### src/rtl/rotor_inverse.sv
// rotor_inverse: two-stage decryption pipeline (R2 inverse, then R1 inverse) with rotor stepping.
// Optional macro ROTOR_INV_ODOMETER_EN: a p1 wrap from 25 to 0 carries into p2.
module rotor_inverse #(
  parameter int INIT_P1 = 3,
  parameter int INIT_P2 = 7
) (
  input  logic       clk,
  input  logic       rst,
  input  logic       in_valid,
  output logic       in_ready,
  input  logic [4:0] in_data,
  input  logic       load_en,
  input  logic [4:0] load_p1,
  input  logic [4:0] load_p2,
  output logic       out_valid,
  input  logic       out_ready,
  output logic [4:0] out_data,
  output logic       out_err,
  output logic [4:0] pos_p1,
  output logic [4:0] pos_p2
);
  localparam int DATA_W = 5;

  function automatic logic [DATA_W-1:0] r1_inv(input logic [DATA_W-1:0] v);
    case (v)
      5'd1:    r1_inv = 5'd10;
      5'd2:    r1_inv = 5'd22;
      5'd3:    r1_inv = 5'd9;
      5'd4:    r1_inv = 5'd3;
      5'd5:    r1_inv = 5'd19;
      5'd6:    r1_inv = 5'd13;
      5'd7:    r1_inv = 5'd2;
      5'd8:    r1_inv = 5'd26;
      5'd9:    r1_inv = 5'd12;
      5'd10:   r1_inv = 5'd1;
      5'd11:   r1_inv = 5'd21;
      5'd12:   r1_inv = 5'd23;
      5'd13:   r1_inv = 5'd11;
      5'd14:   r1_inv = 5'd18;
      5'd15:   r1_inv = 5'd5;
      5'd16:   r1_inv = 5'd17;
      5'd17:   r1_inv = 5'd4;
      5'd18:   r1_inv = 5'd14;
      5'd19:   r1_inv = 5'd8;
      5'd20:   r1_inv = 5'd16;
      5'd21:   r1_inv = 5'd7;
      5'd22:   r1_inv = 5'd15;
      5'd23:   r1_inv = 5'd20;
      5'd24:   r1_inv = 5'd6;
      5'd25:   r1_inv = 5'd25;
      5'd26:   r1_inv = 5'd24;
      default: r1_inv = 5'd1;
    endcase
  endfunction

  function automatic logic [DATA_W-1:0] r2_inv(input logic [DATA_W-1:0] v);
    case (v)
      5'd1:    r2_inv = 5'd19;
      5'd2:    r2_inv = 5'd7;
      5'd3:    r2_inv = 5'd13;
      5'd4:    r2_inv = 5'd15;
      5'd5:    r2_inv = 5'd20;
      5'd6:    r2_inv = 5'd6;
      5'd7:    r2_inv = 5'd25;
      5'd8:    r2_inv = 5'd24;
      5'd9:    r2_inv = 5'd16;
      5'd10:   r2_inv = 5'd14;
      5'd11:   r2_inv = 5'd9;
      5'd12:   r2_inv = 5'd18;
      5'd13:   r2_inv = 5'd10;
      5'd14:   r2_inv = 5'd1;
      5'd15:   r2_inv = 5'd8;
      5'd16:   r2_inv = 5'd4;
      5'd17:   r2_inv = 5'd26;
      5'd18:   r2_inv = 5'd12;
      5'd19:   r2_inv = 5'd5;
      5'd20:   r2_inv = 5'd2;
      5'd21:   r2_inv = 5'd22;
      5'd22:   r2_inv = 5'd17;
      5'd23:   r2_inv = 5'd11;
      5'd24:   r2_inv = 5'd23;
      5'd25:   r2_inv = 5'd21;
      5'd26:   r2_inv = 5'd3;
      default: r2_inv = 5'd1;
    endcase
  endfunction

  // Letter a (1..26) shifted back by p (0..25), wrapped into 1..26.
  function automatic logic [DATA_W-1:0] sub_wrap(input logic [DATA_W-1:0] a,
                                                 input logic [DATA_W-1:0] p);
    logic signed [6:0] d;
    d = $signed({2'b00, a}) - 7'sd1 - $signed({2'b00, p});
    if (d < 7'sd0) d = d + 7'sd26;
    sub_wrap = d[4:0] + 5'd1;
  endfunction

  function automatic logic [DATA_W-1:0] mod26(input logic [DATA_W-1:0] v);
    mod26 = (v >= 5'd26) ? v - 5'd26 : v;
  endfunction

  function automatic logic [DATA_W-1:0] step26(input logic [DATA_W-1:0] v);
    step26 = (v == 5'd25) ? 5'd0 : v + 5'd1;
  endfunction

  logic [DATA_W-1:0] p1_q, p1_d, p2_q, p2_d;
  logic              vld_p1_q, vld_p1_d;
  logic              err_p1_q, err_p1_d;
  logic [DATA_W-1:0] m_p1_q, m_p1_d;
  logic [DATA_W-1:0] cap_p1_q, cap_p1_d;
  logic              vld_p2_q, vld_p2_d;
  logic              err_p2_q, err_p2_d;
  logic [DATA_W-1:0] x_p2_q, x_p2_d;
  logic              legal, accept, adv_p1, adv_p2;

  // Handshake: output register loads when empty or drained; S1 moves when it can hand off.
  always_comb begin
    legal    = (in_data >= 5'd1) && (in_data <= 5'd26);
    adv_p2   = !vld_p2_q || out_ready;
    adv_p1   = vld_p1_q && adv_p2;
    in_ready = !load_en && (!vld_p1_q || adv_p1);
    accept   = in_valid && in_ready;
  end

  always_comb begin
    p1_d = p1_q;
    p2_d = p2_q;
    if (load_en) begin
      p1_d = mod26(load_p1);
      p2_d = mod26(load_p2);
    end else if (accept && legal) begin
      p1_d = step26(p1_q);
`ifdef ROTOR_INV_ODOMETER_EN
      if (p1_q == 5'd25) p2_d = step26(p2_q);
`endif
    end
  end

  // Stage p0 -> p1: R2 inverse and p2 removal; p1 is captured for the next stage.
  always_comb begin
    vld_p1_d = vld_p1_q;
    err_p1_d = err_p1_q;
    m_p1_d   = m_p1_q;
    cap_p1_d = cap_p1_q;
    if (accept) begin
      vld_p1_d = 1'b1;
      err_p1_d = !legal;
      m_p1_d   = sub_wrap(r2_inv(in_data), p2_q);
      cap_p1_d = p1_q;
    end else if (adv_p1) begin
      vld_p1_d = 1'b0;
    end
  end

  // Stage p1 -> p2: R1 inverse and p1 removal; illegal characters emerge as 0.
  always_comb begin
    vld_p2_d = vld_p2_q;
    err_p2_d = err_p2_q;
    x_p2_d   = x_p2_q;
    if (adv_p2) begin
      vld_p2_d = vld_p1_q;
      if (vld_p1_q) begin
        err_p2_d = err_p1_q;
        x_p2_d   = err_p1_q ? 5'd0 : sub_wrap(r1_inv(m_p1_q), cap_p1_q);
      end
    end
  end

  always_ff @(posedge clk) begin
    if (rst) begin
      p1_q     <= INIT_P1[4:0];
      p2_q     <= INIT_P2[4:0];
      vld_p1_q <= 1'b0;
      vld_p2_q <= 1'b0;
      err_p2_q <= 1'b0;
      x_p2_q   <= 5'd0;
    end else begin
      p1_q     <= p1_d;
      p2_q     <= p2_d;
      vld_p1_q <= vld_p1_d;
      vld_p2_q <= vld_p2_d;
      err_p2_q <= err_p2_d;
      x_p2_q   <= x_p2_d;
    end
  end

  always_ff @(posedge clk) begin
    err_p1_q <= err_p1_d;
    m_p1_q   <= m_p1_d;
    cap_p1_q <= cap_p1_d;
  end

  assign out_valid = vld_p2_q;
  assign out_data  = x_p2_q;
  assign out_err   = err_p2_q;
  assign pos_p1    = p1_q;
  assign pos_p2    = p2_q;

endmodule

### config.mk
export PLATFORM = asap7
export DESIGN_NAME = rotor_inverse
export DESIGN_NICKNAME = d
export VERILOG_FILES = /design/src/rtl/rotor_inverse.sv
export SDC_FILE = /design/constraint.sdc
export NUM_CORES = 1
export LEC_CHECK = 0
export ABC_AREA = 0
export ABC_CLOCK_PERIOD_IN_PS = 845
export BUFFER_PORTS_ARGS = -buffer_cell BUFx2_ASAP7_75t_R
export CORE_ASPECT_RATIO = 1.25
export CORE_MARGIN = 1
export CORE_UTILIZATION = 55
export CORNER = BC
export CTS_BUF_LIST = BUFx8_ASAP7_75t_R
export CTS_CLUSTER_SIZE = 40
export DETAILED_ROUTE_END_ITERATION = 10
export GPL_TIMING_DRIVEN = 1
export PLACE_DENSITY = 0.77
export SYNTH_ARGS = -nofsm -noshare
export SYNTH_HDL_FRONTEND = slang
export SYNTH_SLANG_ARGS = --single-unit
### constraint.sdc
# times in ps, capacitances in fF
create_clock -name clk -period 845 [get_ports clk]
set_input_delay 84.5 -clock clk [delete_from_list [all_inputs] [get_ports clk]]
set_output_delay 84.5 -clock clk [all_outputs]
set_load 0.5 [all_outputs]
Word level (Yosys, flattened, before mapping)
Memory sizes are Yosys's and may differ from the RTL's. A register that Yosys moved wholly into a read port is not among the register bits.
Cells that the tools add are included.
{"block": "word_totals", "romBits": 320, "inputBits": 20, "ff_bits": 29, "n_memories": 2}
{"memory": "(name not given)", "words": 32, "width": 5, "rd": 1, "rd_clocked_by_memory_dff": 1, "wr": 0, "line_no": "25", "text": "case (v)"}
{"memory": "(name not given)", "words": 32, "width": 5, "rd": 1, "rd_clocked_by_memory_dff": 0, "wr": 0, "line_no": "57", "text": "case (v)"}
{"block": "classes", "muxes": 17, "n_addsub": 11, "order_cmp": 6, "n_eq_ne": 1, "reduce_logical": 14}
{"op": "$mux 5", "n": 15}
{"op": "$add 5x1->5 const B", "n": 3}
{"op": "$lt 7x1->1 const B", "n": 2}
{"op": "$sub 6x6->7", "n": 2}
{"op": "$sub 5x1->6 const B", "n": 2}
{"op": "$add 5x4->5 const B", "n": 2}
{"op": "$ge 5x5->1 const B", "n": 2}
{"op": "$sub 5x5->5 const B", "n": 2}
{"op": "$eq 5x5->1 const B", "n": 1}
{"op": "$ge 5x1->1 const B", "n": 1}
{"op": "$le 5x5->1 const B", "n": 1}
{"op": "$logic_and 1x1->1", "n": 5}
{"op": "$logic_not 1->1", "n": 4}
{"op": "$reduce_bool 2->1", "n": 2}
{"op": "$logic_or 1x1->1", "n": 2}
{"op": "$mux 1", "n": 2}
{"op": "$reduce_and 2->1", "n": 1}

Logic depth before layout (Yosys ltp)
Gate-level depths: netlist of run 1.
{"block": "depth", "word_depth": 14, "mapped_depth": 21, "ltp_nobuf": 19}

Worst setup path before layout of run 1
Ideal clock, no wire load.
{"block": "synth_path", "kind": "in2reg", "start": "input port in_data[4]", "end": "register (tool-made name)", "cell_stages": 20, "setup_time_ps": 15.0, "required_ps": 830.0, "t_arrival_ps": 501.7, "setup_slack_ps": 328.3, "path_cell_list": "BUFx2 -> INVx1 -> AO33x2 -> AO221x1 -> FAx1 -> INVx1 -> MAJx2 -> MAJx2 -> FAx1 -> XOR2x2 -> OR3x1 -> AO21x1 -> AND2x2 -> AND5x1 -> OR5x1 -> INVx1 -> BUFx6f -> OA21x2 -> AO221x1 -> OR3x1"}
{"item": "start, declared", "line_no": "11", "text": "input logic [4:0] in_data,"}

==> results.cfg, run 1 <==
[timing]
rsz0062_at_grt = false
worstMarginPinSlew_ps = 106
relSlewSlack_pct = 66.8
setup_ws_ps = 276
hold_viol = 0
setup-violations-final = 0
maxSlewViolCount = 0
max_freq_mhz = 1760
hold_ws_ps = 41.1
tns_ps = 0
fin_crit_sh_pct = 67.3
clock_skew_ps = 1.89
period_needed_ps = 569

[die]
die_h_microns = 12.0
initial_core_util_pct = 57.2
coreArea_sq_um = 77.7
dieWidth_microns = 10.0
row_count = 36
die-area_sq_um = 121
io_pins = 38

[grt]
busiest_layer = M3
grt_use_m4_pct = 1.67
grt_max_degree = 18
grt_pass1_wl_microns = 1400
grt_pass1_vias = 3299
grt_use_m2_pct = 16.7
globalRoutem3Util_pct = 19.6
overflow = 0
grt_usage_pct = 8.38

[finish]
fill_cells = 440
antennaDiodeCount = 0
drive_above_1_share_pct = 36.4
nets = 434
syn_to_final_growth_pct = 9.79
final_area_sq_um = 48.7

[cts]
cts.clk_slew.worst_paths_ps = 12
numClockSinks = 34
cts_buffers = 5
h-tree-depth = 2
cts_root_buffer = BUFx8
postCtsSetupBuffers = 0
cts_buffer_depth = 2
cts_tree = done
cts-resized-gates = 0
cts_hold_buffers = 0
clock_latency_ps = 36

[routing]
wl_per_cell_microns = 1.70
first_pass_iters = 4
via_per_inst = 7.23
drt-total-wl_microns = 819
dr.first_iter.drc_count = 57
via_count = 3480
drc_errors = 0
ant_nets = 0

[flow_run]
maxCapViolCount = 0

[placed_design]
post-place-ws_ps = 240
port_buffers = 37
place_congestion = 0.553
placed_area_sq_um = 47.6
post-dp-hpwl_microns = 661

[setup_path]
r2r_start = pos_p2[0]$_SDFFE_PP1P_
crit_required_ps = 878
worst-path-stages = 20
cp_common_cell = INVx1
critPathSlowestCell = OR5x1
r2r_cells = 16
path_cells = BUFx2 -> INVx1 -> AND2x2 -> AO33x2 -> AO221x1 -> FAx1 -> INVx1 -> MAJx2 -> MAJx2 -> FAx1 -> XOR2x2 -> OR3x1 -> AO21x1 -> NAND2x1 -> AND5x1 -> OR5x1 -> INVx1 -> OA211x2 -> OR3x1 -> OA31x2
startpoint = in_data[3]
crit_buf_inv = 4
crit_family = simple AND/OR/NAND/NOR gates
r2r_setup_slack_ps = 371
start_kind = input port
cp_slowest_stage_delay_ps = 41
crit_arrival_ps = 601
cp-end-kind = flop
cp_max_fo = 13
crit_type = input port to flop

[logic_synthesis]
avgSynthCellArea_sq_um = 0.116
yosysTopAreaCellShare_pct = 22.3
ys_seq_elements = 34
ys_seq_area_share_pct = 22.3
netlist_area_sq_um = 44.4
synth_top_area_cell = DFFHQNx1
ys_types = 36
synth_warnings = 1
async_flop_share_pct = 0
syn_nets = 408
synth_area_leaders = DFFHQNx1 (22%), OA21x2 (6.4%), AO21x1 (6.3%)
ys.flop_type = DFFHQNx1
syn_inst = 382

[hold_path]
hp-class = flop to flop

[pwr]
total_leakage_power_nw = 31.0
peakVddDrop_uv = 3050
p_per_area_nw_per_um2 = 9060

[outcome]
status = complete, no violations
## cells in the final DEF (no fill, tap or decap), types with 3 or more instances in the layout
cell type | synthesis | final
BUFx8 | 0 | 5
AND5x1 | 4 | 4
AO21x1 | 32 | 32
AND2x2 | 28 | 28
BUFx2 | 12 | 37
OA31x2 | 3 | 3
OAI21x1 | 4 | 4
AOI21x1 | 3 | 3
OR4x1 | 8 | 8
FAx1 | 6 | 6
DFFHQNx1 | 34 | 34
NAND2x1 | 25 | 25
AND4x1 | 11 | 11
OAI22x1 | 5 | 5
OR3x1 | 14 | 14
INVx1 | 46 | 46
MAJx2 | 4 | 4
AO32x1 | 8 | 8
OR2x2 | 7 | 7
AO221x1 | 7 | 7
AND3x1 | 20 | 20
NOR2x1 | 17 | 17
NOR3x1 | 4 | 4
XNOR2x2 | 10 | 10
XOR2x2 | 5 | 5
AO22x1 | 4 | 4
OA21x2 | 28 | 28
OA211x2 | 14 | 14
## worst register-to-register path, delay by kind of cell, from the launching register on
family          cells  stage delay (ps)
simple gates        5              130
buf+inv             2               57
compound gates      4              108
xor+xnor            1               34
fa+ha+maj           4               93
flops               1               50
## worst min path at each step
| stage | from | to | slack (ps) | cells after the start |
|---|---|---|---|---|
| detailed placement | err_p1_q$_DFFE_PP_ | err_p1_q$_DFFE_PP_ | 41 | 1 |
| CTS | err_p1_q$_DFFE_PP_ | err_p1_q$_DFFE_PP_ | 41 | 1 |
| finish | err_p1_q$_DFFE_PP_ | err_p1_q$_DFFE_PP_ | 41 | 1 |
| floorplan | err_p1_q$_DFFE_PP_ | err_p1_q$_DFFE_PP_ | 39 | 1 |
| global route | err_p1_q$_DFFE_PP_ | err_p1_q$_DFFE_PP_ | 42 | 1 |
| global placement | err_p1_q$_DFFE_PP_ | err_p1_q$_DFFE_PP_ | 40 | 1 |
## cells in the mapped netlist, drive strengths merged (10+ instances only)
cell type	count
BUF	18
AO21	32
DFFHQN	34
XNOR2	10
OA21	28
NOR2	17
OR3	14
NAND2	25
AND3	20
AND2	28
OA211	14
INV	48
AND4	11
## cells by family (layout without fill, tap and decap cells)
family / Yosys count / in the layout / share of synthesized area [%]
AOI/OAI and AO/OA: 117 / 117 / 30.7
xor gates and xnor gates: 15 / 15 / 5.42
adders and majority gates: 10 / 10 / 3.94
buffers and inverters: 66 / 93 / 8.34
DFF: 34 / 34 / 22.3
and+or+nand+nor: 140 / 140 / 29.3
## power breakdown
| part | internal (mW) | total, mW | switching (mW) |
|---|---|---|---|
| Clock | 0.0289 | 0.0530 | 0.0241 |
| Combinational | 0.156 | 0.296 | 0.140 |
| Sequential | 0.0824 | 0.0929 | 0.0105 |
## per-stage QoR
stage | total power [mW] | utilization [%] | instances
2_1_floorplan | 0.372 | - | 382
3_3_place_gp | 0.388 | 61.3 | 473
3_5_place_dp | 0.391 | 61.3 | 473
4_1_cts | 0.443 | 62.7 | 481
5_1_grt | 0.456 | 62.7 | 481
6_report | 0.442 | 62.7 | 481
## final cells by class
class                           instances  area (sq um)  area share (%)
Timing Repair Buffer                   37          2.70            5.53
Inverter                               48          2.13            4.37
Multi-Input combinational cell        282          30.8            63.1
Clock inverter                          3         0.248           0.509
Sequential cell                        34          9.91            20.3
Clock buffer                            5         0.875            1.79
Tap cell                               72          2.10            4.31
## metal layers
layer,routed length [microns],vias to the layer above
M6,0,0
M5,24,0
M2,271,1858
M1,-,1403
M4,60,29
M3,462,190
M7,0,-
Note: power is estimated with default switching activity, not from simulation.
==> inputs of run 2 (changes only) <==
Settings changed: ABC_CLOCK_PERIOD_IN_PS 845 to 470, PLACE_DENSITY 0.77 to 0.8.
Clock period 845 ps to 470 ps, I/O delays scaled along.
==> results.cfg, run 2 (synthesized netlist as in run 1, its figures left out) <==
[outcome]
status = complete, no violations

[setup_path]
crit_arrival_ps = 461
r2r_setup_slack_ps = 67
start_kind = input port
r2r_cells = 17
crit_type = input port to flop
crit_required_ps = 496
r2r_start = pos_p2[0]$_SDFFE_PP1P_
cp_max_fo = 8
cp-end-kind = flop

[pwr]
peakVddDrop_uv = 4560
p_per_area_nw_per_um2 = 16100
total_leakage_power_nw = 33.3

[finish]
instances_no_fill = 511
drive_above_1_share_pct = 41.0
nets = 464
final_cell_mix = INVx1 (45), BUFx2 (37), DFFHQNx1 (34)
syn_to_final_growth_pct = 16.2
antennaDiodeCount = 0
final_common_cell = INVx1

[die]
die_h_microns = 12.0
dieWidth_microns = 10.0
coreArea_sq_um = 77.7
initial_core_util_pct = 57.2
row_count = 36
die-area_sq_um = 121
io_pins = 38

[timing]
hold_ws_ps = 26.1
maxSlewViolCount = 0
worstMarginPinSlew_ps = 86.8
relSlewSlack_pct = 72.9
clock_skew_ps = 1.70
tns_ps = 0
setup-violations-final = 0
hold_viol = 0
rsz0062_at_grt = false
fin_crit_sh_pct = 92.6
period_needed_ps = 435
max_freq_mhz = 2300

[grt]
grt_usage_pct = 8.91
grt_pass1_wl_microns = 1480
grt_pass1_vias = 3488
overflow = 0
grt_max_degree = 18

[hold_path]
hp-class = input port to flop
hold_end = pos_p2[0]$_SDFFE_PP1P_
hp-start = rst
whs_path_depth = 2

[routing]
wl_m4_microns = 57
via_per_inst = 7.02
drt-total-wl_microns = 865
drc_errors = 0
via_count = 3585
wl_per_cell_microns = 1.69
dr.first_iter.drc_count = 76
first_pass_iters = 4
top_layer = M5
wl_m2_microns = 284
ant_nets = 0
wl_m3_microns = 491

[cts]
postCtsSetupBuffers = 0
cts_hold_buffers = 0
cts_buffers = 5
cts_tree = done
cts.clk_slew.worst_paths_ps = 12
cts_root_buffer = BUFx8
cts-resized-gates = 0
numClockSinks = 34
clock_latency_ps = 36
h-tree-depth = 2
cts_buffer_depth = 2

[placed_design]
dp.cells = 503
post-dp-hpwl_microns = 695
place_congestion = 0.577
port_buffers = 37

[flow_run]
maxCapViolCount = 0
run 2: cell types whose count changed in the layout (fill, tap and decap cells not counted), sizes merged:
cell and change:
INV -1, BUF +31
run 2: worst max-delay path by stage:
stage	startpoint	to	slack (ps)	depth (start not counted)
2_1_floorplan	in_data[4]	flop	1	20
3_3_place_gp	in_data[3]	flop	2	21
3_5_place_dp	in_data[3]	flop	-3	21
4_1_cts	in_data[3]	flop	37	21
5_1_grt	in_data[3]	flop	23	21
6_report	in_data[3]	flop	35	21
run 2: cell type report:
type / count / area [sq um]
Timing Repair Buffer: 67 / 5.44
Sequential cell: 34 / 9.91
Fill cell: 435 / 26.1
Clock buffer: 6 / 1.05
Clock inverter: 2 / 0.146
Tap cell: 72 / 2.10
Inverter: 48 / 2.14
Multi-Input combinational cell: 282 / 30.8
run 2: critical path: stages:
cell      delay, ps
BUFx2            14
INVx1            12
AND2x2           18
AO33x2           29
AO221x1          26
FAx1             16
INVx1            13
MAJx2            24
MAJx2            21
FAx1             22
XOR2x2           28
OR3x1            21
AO21x1           21
NAND2x1          16
AND5x1           31
OR5x1            19
INVx1            12
BUFx6f           17
AO21x1           15
OA211x2          26
AOI211x1         10
run 2: report_power, final:
| part | switching (mW) | internal [mW] | leakage, nW |
|---|---|---|---|
| Sequential | 0.0196 | 0.148 | 5.18 |
| Clock | 0.0421 | 0.0598 | 1.01 |
| Combinational | 0.256 | 0.305 | 27.1 |
| Total | 0.318 | 0.513 | 33.3 |
run 2: layer usage:
metal,up-vias,track usage [%]
M7,-,0
M6,0,0
M5,0,2.89
M4,32,1.84
M3,169,20.8
M2,1920,17.1
M1,1464,-
run 2: metrics by stage:
stage	setup slack, ps	util, %	total power [mW]	instance area, sq um
floorplan	1.12	-	0.668	44.4
global placement	2.11	64.8	0.725	50.4
detailed placement	-2.73	64.8	0.731	50.4
CTS	37.1	66.4	0.831	51.6
global route	22.9	66.4	0.858	51.6
finish	34.6	66.4	0.831	51.6
